File: config.mk
export PLATFORM = asap7
export DESIGN_NAME = core_sequencer_flat
export DESIGN_NICKNAME = d
export VERILOG_FILES = /design/src/rtl/core_sequencer_pkg.sv /design/src/rtl/core_sequencer_if.sv /design/src/rtl/core_sequencer_decode.sv /design/src/rtl/core_sequencer.sv /design/src/flat_wrapper.sv
export SDC_FILE = /design/constraint.sdc
export NUM_CORES = 1
export LEC_CHECK = 0
export ABC_AREA = 1
export BUFFER_PORTS_ARGS = -buffer_cell BUFx2_ASAP7_75t_R
export CAP_MARGIN = 15
export CORE_ASPECT_RATIO = 0.8
export CORE_MARGIN = 1
export CORE_UTILIZATION = 50
export CORNER = TC
export CTS_CLUSTER_SIZE = 8
export DETAILED_ROUTE_END_ITERATION = 8
export PLACE_DENSITY = 0.75
export SLEW_MARGIN = 25
export SYNTH_ARGS = -nofsm -noshare
export SYNTH_HDL_FRONTEND = slang
export SYNTH_SLANG_ARGS = --single-unit
File: constraint.sdc
# times in ps, capacitances in fF
create_clock -name clk -period 264 [get_ports clk]
set_clock_uncertainty 5 [all_clocks]
set_input_delay 52.8 -clock clk [delete_from_list [all_inputs] [get_ports clk]]
set_output_delay 52.8 -clock clk [all_outputs]
set_load 2 [all_outputs]
File: src/rtl/core_sequencer_pkg.sv
// Shared encodings for the core sequencer: opcode classes, sequencer sub-ops,
// FSM states and the decoded-instruction record.
package seq_pkg;
  // Opcode class in word[15:14]; CLS_MISC with word[8]=0 is a sequencer instruction
  localparam logic [1:0] CLS_LOAD = 2'b00;
  localparam logic [1:0] CLS_ALU2 = 2'b01;
  localparam logic [1:0] CLS_ALU0 = 2'b10;
  localparam logic [1:0] CLS_MISC = 2'b11;

  // Sequencer sub-op in word[13:11]; NOP/HALT/JUMP ignore the low bit
  localparam logic [2:0] SEQ_NOP     = 3'b000;
  localparam logic [2:0] SEQ_HALT    = 3'b010;
  localparam logic [2:0] SEQ_JUMP    = 3'b100;
  localparam logic [2:0] SEQ_SETLOOP = 3'b110;
  localparam logic [2:0] SEQ_LOOP    = 3'b111;

  typedef enum logic {ST_IDLE = 1'b0, ST_RUN = 1'b1} state_e;

  typedef struct packed {
    logic       is_ctrl;
    logic       is_halt;
    logic       is_jump;
    logic       is_setloop;
    logic       is_loop;
    logic [7:0] target;
  } dec_t;
endpackage

File: src/rtl/core_sequencer_if.sv
// Sequencer bus: run control, program memory fetch port and core broadcast.
interface core_sequencer_if #(parameter int ADDR_W = 8);
  logic              start;
  logic [ADDR_W-1:0] prog_addr;
  logic [15:0]       prog_data;
  logic [15:0]       opcode;
  logic              execute;
  logic              busy;
  logic              done;
  logic              overrun;

  modport master (input start, prog_data,
                  output prog_addr, opcode, execute, busy, done, overrun);
  modport slave  (output start, prog_data,
                  input prog_addr, opcode, execute, busy, done, overrun);
endinterface

File: src/rtl/core_sequencer_decode.sv
// Combinational decode of one program word into control-flow flags.
module core_seq_decode
  import seq_pkg::*;
(
  input  logic [15:0] word,
  output dec_t        dec
);
  logic [2:0] sub;

  // Classify the word; everything that is not a sequencer op goes to the cores
  always_comb begin
    sub            = word[13:11];
    dec            = '0;
    dec.is_ctrl    = (word[15:14] == CLS_MISC) && !word[8];
    dec.is_halt    = dec.is_ctrl && (sub[2:1] == SEQ_HALT[2:1]);
    dec.is_jump    = dec.is_ctrl && (sub[2:1] == SEQ_JUMP[2:1]);
    dec.is_setloop = dec.is_ctrl && (sub == SEQ_SETLOOP);
    dec.is_loop    = dec.is_ctrl && (sub == SEQ_LOOP);
    dec.target     = word[7:0];
  end
endmodule

File: src/rtl/core_sequencer.sv
// Instruction sequencer: fetches program words, broadcasts core opcodes and
// runs jump / single-level loop / halt itself.
// Optional SEQ_WATCHDOG_EN: aborts a run after MAX_CYCLES RUN cycles and flags overrun.
module core_sequencer
  import seq_pkg::*;
#(
  parameter int ADDR_W     = 8,
  parameter int MAX_CYCLES = 255
) (
  input logic               clk,
  input logic               rst_n,
  core_sequencer_if.master  sif
);
  state_e            state;
  logic [ADDR_W-1:0] pc, tgt;
  logic              dvld;      // prog_data this cycle is a real, unsquashed fetch
  logic [15:0]       opcode_q;
  logic              exec_q, busy_q, done_q, ovr_q;
  logic [7:0]        loop_cnt;
  dec_t              dec;
  logic              v, halt, redirect, wd_hit;

  core_seq_decode u_dec (.word(sif.prog_data), .dec(dec));

  // Qualify the decoded word and form the redirect target
  always_comb begin
    v        = (state == ST_RUN) && dvld;
    halt     = v && dec.is_halt;
    redirect = v && (dec.is_jump || (dec.is_loop && (loop_cnt != 8'd0)));
    tgt      = ADDR_W'(dec.target);
  end

`ifdef SEQ_WATCHDOG_EN
  localparam int WD_W = $clog2(MAX_CYCLES + 1);
  logic [WD_W-1:0] wd_cnt, wd_nxt;
  assign wd_nxt = wd_cnt + 1'b1;
  assign wd_hit = (state == ST_RUN) && (int'(wd_nxt) == MAX_CYCLES);

  // Count RUN cycles since the accepted start
  always_ff @(posedge clk) begin
    if (!rst_n)                             wd_cnt <= '0;
    else if (state == ST_IDLE && sif.start) wd_cnt <= '0;
    else if (state == ST_RUN)               wd_cnt <= wd_nxt;
  end
`else
  assign wd_hit = 1'b0;
`endif

  // Run FSM with fetch pointer, squash tracking, loop counter and registered outputs
  always_ff @(posedge clk) begin
    if (!rst_n) begin
      state    <= ST_IDLE;
      pc       <= '0;
      dvld     <= 1'b0;
      opcode_q <= '0;
      exec_q   <= 1'b0;
      busy_q   <= 1'b0;
      done_q   <= 1'b0;
      ovr_q    <= 1'b0;
      loop_cnt <= '0;
    end else begin
      case (state)
        ST_IDLE: begin
          exec_q <= 1'b0;
          done_q <= 1'b0;
          if (sif.start) begin
            state  <= ST_RUN;
            pc     <= '0;
            busy_q <= 1'b1;
            dvld   <= 1'b0;
            ovr_q  <= 1'b0;
          end
        end
        ST_RUN: begin
          if (halt || wd_hit) begin
            // HALT takes priority over a coincident watchdog expiry
            state  <= ST_IDLE;
            busy_q <= 1'b0;
            done_q <= 1'b1;
            exec_q <= 1'b0;
            dvld   <= 1'b0;
            ovr_q  <= !halt;
          end else begin
            pc     <= redirect ? tgt : pc + 1'b1;
            dvld   <= !redirect;            // word already in flight is squashed
            exec_q <= v && !dec.is_ctrl;
            if (v && !dec.is_ctrl) opcode_q <= sif.prog_data;
            if (v && dec.is_setloop)         loop_cnt <= dec.target;
            else if (redirect && dec.is_loop) loop_cnt <= loop_cnt - 1'b1;
          end
        end
        default: state <= ST_IDLE;
      endcase
    end
  end

  assign sif.prog_addr = pc;
  assign sif.opcode    = opcode_q;
  assign sif.execute   = exec_q;
  assign sif.busy      = busy_q;
  assign sif.done      = done_q;
  assign sif.overrun   = ovr_q;
endmodule

File: src/flat_wrapper.sv
// flat-port wrapper written by rule: the top's interface ports become plain ports
module core_sequencer_flat import seq_pkg::*;
#(
  parameter int ADDR_W     = 8,
  parameter int MAX_CYCLES = 255
)
  (clk, rst_n, sif_start, sif_prog_data, sif_prog_addr, sif_opcode, sif_execute, sif_busy, sif_done, sif_overrun);
  core_sequencer_if #(.ADDR_W(ADDR_W)) sif_i ();
  input logic clk;
  input logic rst_n;
  input wire logic [$bits(sif_i.start)-1:0] sif_start;
  input wire logic [$bits(sif_i.prog_data)-1:0] sif_prog_data;
  output wire logic [$bits(sif_i.prog_addr)-1:0] sif_prog_addr;
  output wire logic [$bits(sif_i.opcode)-1:0] sif_opcode;
  output wire logic [$bits(sif_i.execute)-1:0] sif_execute;
  output wire logic [$bits(sif_i.busy)-1:0] sif_busy;
  output wire logic [$bits(sif_i.done)-1:0] sif_done;
  output wire logic [$bits(sif_i.overrun)-1:0] sif_overrun;
  assign sif_i.start = sif_start;
  assign sif_i.prog_data = sif_prog_data;
  assign sif_prog_addr = sif_i.prog_addr;
  assign sif_opcode = sif_i.opcode;
  assign sif_execute = sif_i.execute;
  assign sif_busy = sif_i.busy;
  assign sif_done = sif_i.done;
  assign sif_overrun = sif_i.overrun;
  core_sequencer #(.ADDR_W(ADDR_W), .MAX_CYCLES(MAX_CYCLES)) u_core (.clk(clk), .rst_n(rst_n), .sif(sif_i));
endmodule
* Yosys cells after proc, flatten, opt, wreduce, memory -nomap -nowiden
Cells that the tools add are included.
** Operators by class
- Add/subtract/negate cells :: 2
- Multipliers :: 0
- Divide/modulo/power cells :: 0
- $lt $le $gt $ge :: 0
- Equal/unequal tests :: 8
- Shift operators :: 0
- Mux-type cells :: 21
- Bitwise operators :: 2
- Reduce and logical (&&, ||, !) cells :: 23
** Operators with widths (count)
- 2-to-1 mux 8 bit :: 5
- case mux 8 bit (2 select lines) :: 1
- logical AND 1 bit :: 12
- case mux 1 bit (2 select lines) :: 6
- 2-to-1 mux 1 bit :: 9
- adder 8 x 1 -> 8 bit, second input constant :: 1
- nonzero test 8 bit :: 1
- subtractor 8 x 1 -> 8 bit, second input constant :: 1
- == test 3 bit, second input constant :: 2
- != test 2 bit, second input constant :: 3
- AND reduction 3 bit :: 2
- == test 2 bit, second input constant :: 2
- logical NOT 1 bit :: 4
- AND reduction 2 bit :: 2
- == test 2 x 1 -> 1 bit, second input constant :: 1
- NOT 1 bit :: 2
- nonzero test 2 bit :: 1
- logical OR 1 bit :: 1
** Storage, ports and cells
- Register bits :: 38
- Bits in latches :: 0
- Memory bits (writable) :: 0
- Memory bits (read-only) :: 0
- Input bits :: 19
- Output and inout port bits :: 28
- Memories kept :: 0

* Depth between registers and ports, before layout
Gate-level depths: netlist of the first run.
- Depth in word-level cells :: 9
- Depth in mapped cells :: 9

* By module
Synthesis of the first run repeated with hierarchy kept, for this count alone.
** Unflattened totals
- Cell total of the unflattened synthesis :: 291
- Area total of the unflattened synthesis :: 33.986 µm²
** By module, submodules not included
- core_sequencer :: instances 1, cells each 270, area an instance 32.003 µm²
- core_seq_decode :: instances 1, cells each 21, area an instance 1.983 µm²

* Worst setup path after synthesis of the first run
No wires, ideal clock.
- Path type :: register to register
- Start point :: register u_core.loop_cnt[0]
- End point :: register u_core.loop_cnt[0]
- Arrival time :: 242.1 ps
- Data required time :: 238.7 ps
- Slack :: -3.4 ps
- Cell stages (with the launch flop) :: 10
- Clock period less this slack :: 267.4 ps
- Cells stage by stage :: DFFHQNx1 -> NAND2x2 -> NOR2x2 -> NAND2x2 -> NAND2x1 -> AOI21x1 -> AOI21x1 -> BUFx6f -> AND2x4 -> NOR2x2
** Between the ends
- Longest elaborated chain between the ends :: 7
- Elaborated cells between the ends (all ways) :: 10
- Those cells by class :: 1 x add/sub; 2 x mux; 7 x reduce/logical
** RTL lines
- start, declared :: RTL line core_sequencer.sv:19 : logic [7:0] loop_cnt;
- start signal, assigned :: RTL line core_sequencer.sv:88 : if (v && dec.is_setloop) loop_cnt <= dec.target;
- start signal, assigned :: RTL line core_sequencer.sv:89 : else if (redirect && dec.is_loop) loop_cnt <= loop_cnt - 1'b1;
- parallel branches: the longest is 7 deep, another holds subtractor 8 x 1 -> 8 bit
Parallel ways; which one is timed is not known. The select of a mux whose other input is x is not followed.
A chain may end at the register's enable or synchronous reset.

* Final worst setup path of the first run
- Start point :: register u_core.loop_cnt[1]
- End point :: register u_core.loop_cnt[3]
The elaborated chain is that of the path after synthesis.

==> out/results.ini, run 1 <==
[routing]
wl_m2_um=265
drt_wl_total_um=617
ant_nets=0
vias=2434
wl_m3_um=261
dr.pass1.iters=2
via_per_inst=6.10
drtIter0Drc=30
drc=0
highest_layer=M5
wl_m4_um=67
wl_per_cell_um=1.55

[grt]
grt_max_degree=16
gr-total-overflow=0
grt_pass1_vias=2294
grt.total_usage_pct=7.79
grt_pass1_wl_um=1040

[hold_path]
holdPathEnd=u_core.sif.prog_addr[0]
hold_depth=3
hp-start=sif_prog_data[0]
hold_path.class=in2reg

[logic_synthesis]
synth_async_sr_flop_share_pct=0
synth_area_um2=33.7
synth_most_common_cell=INVx1
synth_top_area_share_pct=32.8
synth_top_area_cell=DFFHQNx1
synth-main-ff-cell=DFFHQNx1
synthTopCellsByCount=INVx1, DFFHQNx1, OA21x2, NAND2x1, AOI21x1
avgSynthCellArea_um2=0.120
synth-seq-cells=38
postSynthCellCount=280
synth.area.top_cells=DFFHQNx1, OA21x2, AOI21x1
ys_types=28
seq_area_frac_synth_pct=32.8
yosysWarnings=1
syn_nets=299

[layout]
area_growth_pct=20.5
antenna_cells=0
filler_cell_count=373
drive_above_1_share_pct=42.9
final_cell_count_no_fill=399
design_area_um2=40.6
num-nets-final=367

[placed_design]
dpl_cell_area_um2=39.9
placed_cells=390
dp_hpwl_um=497
io_buffer_count=46
gp_congestion=0.535
post-place-ws_ps=1.43

[clock_network]
cts_resized=0
h-tree-depth=2
clk_pin_slew_ps=34
cts_made_buffers=5
ctsHoldBuffers=0
cts.sinks=38
cts_root_buf=BUFx2
clock_latency_ps=53
cts_buffer_depth=2
cts_tree=built
cts_setup_buffers=0

[sta]
finalSetupViolCount=0
drv_slew=0
fmax_mhz=3950
finalCritPeriodShare_pct=96.0
maxSlewHeadroom_pct=66.3
worstMarginPinSlew_ps=108
hold_viol=0
setup_ws_ps=10.6
fin_crit_ps=253

[worst_setup_path]
required_ps=304
cp.arrival_ps=294
crit_path_end_kind=register
worstPathMaxFanout=13
r2r_slack_ps=11
r2r_end=u_core.loop_cnt[3]
r2r-start=u_core.loop_cnt[1]
reg2reg_depth=9
crit_type=reg2reg
start_kind=register

[pwr]
pwr-share-comb_pct=17.7
p_leak_nw=40.8
ir_drop_mv=1.90
switching_power_w=0.0000868
internal_power_w=0.000226
power_frac_clock_pct=25.6
powerDensity_nw_per_um2=7700
p_sw_share_pct=27.7
pwr-share-seq_pct=56.6
total_power_w=0.000313

[floorplanning]
initial_core_util_pct=52.7
core_area_um2=64.1
pin_count=47
die-area_um2=105
rows=26
die_h_um=9.35
die_x_um=11.2

[run_status]
status=finished, final reports clean

[run]
maxCapViolCount=0

[flip-flops by register name, summed over array words and instances (netlist names)]
name                  cells
u_core.sif.opcode        16
u_core.sif.busy           1
u_core.state              1
u_core.sif.done           1
u_core.loop_cnt           8
u_core.sif.overrun        1
u_core.sif.prog_addr      8
u_core.dvld               1
u_core.sif.execute        1
[worst max-delay path by stage]
stage                       start                 end  slack (ps)  cells past startpoint
4_1_cts        u_core.loop_cnt[1]  u_core.loop_cnt[1]           6                      9
3_5_place_dp    sif_prog_data[13]  u_core.loop_cnt[1]           1                     10
6_report       u_core.loop_cnt[1]  u_core.loop_cnt[3]          11                      9
3_3_place_gp    sif_prog_data[13]  u_core.loop_cnt[1]           4                     10
2_1_floorplan  u_core.loop_cnt[0]  u_core.loop_cnt[0]          -3                      9
5_1_grt        u_core.loop_cnt[5]  u_core.loop_cnt[3]        -0.4                      9
[per-stage QoR]
stage	hold WS [ps]	utilization [%]	setup TNS, ps
after floorplan	56.9	-	-5.41
after global placement	61.2	62.3	0
after detailed placement	61.7	62.3	0
after CTS	18.7	63.0	0
after global routing	16.1	63.5	-0.354
final	19.6	63.5	0
[final cells by class]
| type | count | area, um2 | area share (%) |
|---|---|---|---|
| Clock buffer | 6 | 0.481 | 1.18 |
| Timing Repair Buffer | 70 | 5.69 | 14.0 |
| Sequential cell | 38 | 11.1 | 27.3 |
| Inverter | 53 | 2.35 | 5.77 |
| Multi-Input combinational cell | 180 | 19.5 | 48.1 |
| Tap cell | 52 | 1.52 | 3.73 |
[layer usage]
metal | vias to the layer above | global-route usage (%)
M7 | - | 0
M6 | 0 | 0
M5 | 0 | 2.26
M4 | 29 | 4.56
M3 | 124 | 13.0
M2 | 1265 | 18.5
M1 | 1016 | -
[worst max-delay path, cell delays in order (launching register included)]
cell and delay [ps]:
DFFHQNx1 67, NAND2x2 28, NOR2x2 18, NAND2x2 17, NAND2x1 12, AOI21x1 19, AOI21x1 15, BUFx6f 26
AND2x2 26, NOR2x2 10
[power groups by stage]
| stage | sequential [W] | clock [W] | combinational [W] |
|---|---|---|---|
| floorplan | 0.000185 | 0 | 0.0000368 |
| global placement | 0.000185 | 0 | 0.0000556 |
| detailed placement | 0.000185 | 0 | 0.0000557 |
| CTS | 0.000177 | 0.0000813 | 0.0000559 |
| global route | 0.000177 | 0.0000866 | 0.0000582 |
| finish | 0.000177 | 0.0000803 | 0.0000555 |
[cells in the final DEF (no fill, tap or decap), types with 6 or more instances in the layout]
cell	synthesis	layout
AND2x2	12	12
AO21x1	6	6
AOI21x1	24	24
BUFx2	5	51
BUFx3	3	20
DFFHQNx1	38	38
INVx1	51	51
NAND2x1	29	29
NOR2x1	20	20
NOR2x2	6	6
OA21x2	36	36
OAI21x1	15	15
[kinds of logic after synthesis]
family          after synthesis  share of synthesized area [%]
buf+inv                      62                           9.25
flops                        38                           32.8
xor+xnor                      6                           2.85
compound gates               85                           27.5
simple gates                 89                           27.6
No activity file was read; power rests on OpenSTA's default activity.
==> run 2, diff against run 1 <==
Settings changed: CAP_MARGIN 15 to unset, SETUP_SLACK_MARGIN set to 30.0.
==> run 2 against run 1 <==
Compared with the run above: clock power is 11% higher; combinational power is 14% higher; largest cell class unchanged; largest power group unchanged; first-iteration DRC count is 70% lower; critical endpoint unchanged.
==> out/results.ini, run 2 (synthesis gave the netlist of run 1 again) <==
[run_status]
status=finished, final reports clean

[sta]
worstMarginPinSlew_ps=83.4
drv_slew=0
finalCritPeriodShare_pct=93.3
maxSlewHeadroom_pct=73.9
finalSetupViolCount=0
whs_ps=15.5
hold_viol=0
rsz0062_at_grt=yes
setup-tns-final_ps=0
fin_crit_ps=246
fmax_mhz=4060

[routing]
drtIter0Drc=9
vias=2525
dr.pass1.iters=3
drt_wl_total_um=670
via_per_inst=6.00
wl_per_cell_um=1.59
ant_nets=0
drc=0

[layout]
num-nets-final=387
drive_above_1_share_pct=48.5
filler_cell_count=372
area_growth_pct=27.7
mostFrequentLayoutCell=BUFx2
largest_reg_flops=16
final_cell_count_no_fill=421
antenna_cells=0
final_util_pct=67.2
mostFrequentLayoutCells=BUFx2, INVx1, BUFx3

[pwr]
total_power_w=0.000330
ir_drop_mv=2.54
p_leak_nw=45.3
powerDensity_nw_per_um2=7660

[clock_network]
clk_pin_slew_ps=39
cts_buffer_depth=2
ctsHoldBuffers=0
clock_latency_ps=55
cts.sinks=38
cts_tree=built
cts_root_buf=BUFx2
h-tree-depth=2
cts_made_buffers=5

[worst_setup_path]
worstPathMaxFanout=7
cp.arrival_ps=284
r2r_slack_ps=18
path_delay_family=simple AND/OR/NAND/NOR gates
critPathMaxStageDelay_ps=62
reg2reg_depth=9
r2r_end=u_core.loop_cnt[3]
path_cells=NAND2x1 > NOR2x1 > NAND2x2 > NAND2x1 > AOI21x1 > AOI21x1 > BUFx6f > AND2x2 > NOR2x2
startpoint=u_core.loop_cnt[6]
crit_type=reg2reg
path_buf_inv=1
slowest_stage=DFFHQNx1
r2r-start=u_core.loop_cnt[6]
required_ps=301
start_kind=register
crit_path_end_kind=register

[floorplanning]
die_x_um=11.2
die_h_um=9.35
die-area_um2=105
rows=26
core_area_um2=64.1
pin_count=47
initial_core_util_pct=52.7

[placed_design]
gp_congestion=0.536
placed_cells=390
dp_hpwl_um=507
io_buffer_count=46

[grt]
grt_max_degree=16
grt_pass1_wl_um=1080
gr-total-overflow=0
grt_pass1_vias=2384
grt.total_usage_pct=8.10

[hold_path]
holdPathEnd=u_core.sif.prog_addr[0]
hp-start=sif_prog_data[0]
hold_path.class=in2reg
hold_depth=3

[run]
maxCapViolCount=0

==> run 2: cell count changes in the layout (fill, tap and decap cells not counted), moves of 3 or more <==
cell   delta
INVx1     -4
INVx2     +3
BUFx3    +20
INVx3     +3
BUFx2     -3
==> run 2: worst min-delay path, delay by kind of cell <==
kind | cells | cell delay, ps
buffers and inverters | 1 | 19
AO/OA/AOI/OAI | 2 | 23
==> run 2: timing repair <==
action	4_1_cts	5_1_grt
endpoints found under the setup margin	21	40
gates resized for setup	3	11
pin swaps	5	4
setup buffers	15	6
gates cloned	1	1
==> run 2: layer usage <==
layer / track usage (%) / up-vias / routed length [um]
M4: 3.35 / 31 / 62
M2: 19.6 / 1316 / 291
M1: - / 1057 / -
M5: 2.54 / 0 / 24
M7: 0 / - / 0
M3: 14.2 / 121 / 291
M6: 0 / 0 / 0
==> run 2: how the worst max path moves through the flow <==
| stage | end | depth (start not counted) |
|---|---|---|
| after floorplan | u_core.loop_cnt[0] | 9 |
| after global placement | u_core.sif.busy | 9 |
| after detailed placement | u_core.sif.busy | 9 |
| after CTS | u_core.loop_cnt[3] | 9 |
| after global routing | u_core.loop_cnt[3] | 9 |
| final | u_core.loop_cnt[3] | 9 |
==> run 2: report_power, final <==
| group | total [W] | internal, W | switching [W] |
|---|---|---|---|
| logic | 0.0000634 | 0.0000303 | 0.0000331 |
| clock network | 0.0000894 | 0.0000293 | 0.0000601 |
| registers | 0.000177 | 0.000175 | 0.00000229 |
==> run 2: cell type report <==
cell class | count | area, um2 | area share [%]
clock inverter | 2 | 0.146 | 0.339
multi-input combinational | 180 | 19.8 | 46.0
clock buffer | 6 | 0.481 | 1.12
tap | 52 | 1.52 | 3.52
timing repair buffer | 90 | 7.63 | 17.7
inverter | 53 | 2.42 | 5.62
sequential | 38 | 11.1 | 25.7
==> run 2: metrics by stage <==
step                setup WS, ps  area [um2]
detailed placement          1.83        40.0
global placement            5.33        40.0
finish                      17.7        43.1
floorplan                  -2.42        33.8
CTS                         18.6        42.2
global route                9.22        43.1
==> run 3, diff against run 2 <==
==> constraint.sdc (replaced) <==
# times in ps, capacitances in fF
create_clock -name clk -period 264 [get_ports clk]
set_clock_uncertainty 5 [all_clocks]
set_input_delay 26.4 -clock clk [delete_from_list [all_inputs] [get_ports clk]]
set_output_delay 26.4 -clock clk [all_outputs]
set_load 2 [all_outputs]
==> run 3 against run 2 <==
Compared with the run above: total power increased by 14%; core utilization decreased by 1.3 points; non-clock buffer count decreased by 9; final area decreased by 1.9%; die area unchanged; via count decreased by 1.3%; critical endpoint is now u_core.loop_cnt[4].
==> out/results.ini, run 3 (synthesis gave the netlist of run 1 again) <==
[run_status]
status=finished, final reports clean

[pwr]
total_power_w=0.000375
ir_drop_mv=2.95
powerDensity_nw_per_um2=8880
p_leak_nw=43.1

[routing]
vias=2492
wl_m2_um=292
ant_nets=0
wl_per_cell_um=1.59
via_per_inst=6.05
drc=0
drtIter0Drc=54
drt_wl_total_um=654
wl_m4_um=66
wl_m3_um=276
dr.pass1.iters=2

[worst_setup_path]
r2r-start=u_core.loop_cnt[3]
cp.arrival_ps=289
r2r_slack_ps=11
r2r_end=u_core.loop_cnt[4]
worstPathMaxFanout=7
reg2reg_depth=9
crit_path_end_kind=register
required_ps=300
start_kind=register
crit_type=reg2reg

[run]
maxCapViolCount=0

[layout]
mostFrequentLayoutCell=BUFx2
area_growth_pct=25.3
filler_cell_count=346
largest_reg_flops=16
mostFrequentLayoutCells=BUFx2, INVx1, DFFHQNx1
num-nets-final=378
antenna_cells=0
drive_above_1_share_pct=45.8
design_area_um2=42.3

[clock_network]
cts.sinks=38
clk_pin_slew_ps=37
cts_tree=built
cts_buffer_depth=2
h-tree-depth=2
cts_made_buffers=5
clock_latency_ps=56
cts_root_buf=BUFx2

[sta]
worstMarginPinSlew_ps=84.8
drv_slew=0
finalSetupViolCount=0
fmax_mhz=3960
maxSlewHeadroom_pct=73.5
rsz0062_at_grt=yes
fin_crit_ps=253
hold_viol=0
finalCritPeriodShare_pct=95.7

[hold_path]
hold_path.class=in2reg
hold_depth=3
holdPathEnd=u_core.sif.opcode[14]
hp-start=sif_prog_data[14]

[floorplanning]
core_area_um2=64.1
initial_core_util_pct=52.7
die_h_um=9.35
die_x_um=11.2
die-area_um2=105
rows=26
pin_count=47

[placed_design]
dp_hpwl_um=498
dpl_cell_area_um2=39.4
gp_congestion=0.532
io_buffer_count=46

[grt]
gr-total-overflow=0
grt_pass1_wl_um=1090
grt.total_usage_pct=8.19
grt_pass1_vias=2375
grt_max_degree=25

-- run 3: routing by layer --
metal | GRT usage, % | share of wire, % | vias up
M1 | - | - | 1040
M7 | 0 | 0 | -
M4 | 3.54 | 10 | 26
M5 | 2.26 | 2.8 | 0
M6 | 0 | 0 | 0
M3 | 14.2 | 42 | 121
M2 | 20.1 | 45 | 1305
-- run 3: report_power, final --
part / leakage [nW] / switching (W) / internal [W]
logic: 33.2 / 0.0000318 / 0.0000268
clock network: 1.50 / 0.0000602 / 0.0000793
registers: 8.38 / 0.00000222 / 0.000175
total: 43.1 / 0.0000941 / 0.000281
-- run 3: area by class of cell --
class | count | area, um2 | area share [%]
multi-input combinational | 180 | 19.6 | 46.4
inverter | 53 | 2.39 | 5.66
sequential | 38 | 11.1 | 26.2
timing repair buffer | 81 | 6.56 | 15.5
clock buffer | 8 | 1.12 | 2.66
tap | 52 | 1.52 | 3.59
-- run 3: worst max-delay path by stage --
stage	start	end
6_report	u_core.loop_cnt[3]	u_core.loop_cnt[4]
3_5_place_dp	u_core.loop_cnt[1]	u_core.loop_cnt[3]
3_3_place_gp	u_core.loop_cnt[1]	u_core.loop_cnt[3]
5_1_grt	u_core.loop_cnt[3]	u_core.loop_cnt[4]
4_1_cts	u_core.loop_cnt[3]	u_core.loop_cnt[4]
2_1_floorplan	u_core.loop_cnt[0]	u_core.loop_cnt[0]
-- run 3: critical path: stages (launching register included) --
cell and delay, ps:
DFFHQNx1 64, NAND2x1 29, NOR2x2 21, NAND2x2 17, NAND2x1 12, AOI21x1 17, AOI21x1 18, BUFx6f 26
AND2x4 20, NOR2x2 9
-- run 3: timing repair --
action | in CTS | in global routing
pin swaps | 2 | 2
setup buffers | 7 | 2
endpoints found under the setup margin | 33 | 30
gates resized for setup | 4 | 0
endpoints found under the hold margin | 8 | 2
gates cloned | 1 | 0
hold buffers | 8 | 2
-- run 3: metrics by stage --
stage	utilization (%)	worst slack [ps]	cells	TNS, ps	hold WS [ps]
finish	66.0	11.5	412	0	3.61
global route	66.0	4.40	412	0	0.534
CTS	65.5	15.0	408	0	0.514
detailed placement	61.5	3.89	384	0	55.9
global placement	61.5	8.23	384	0	55.6
floorplan	-	-2.42	280	-4.95	30.5
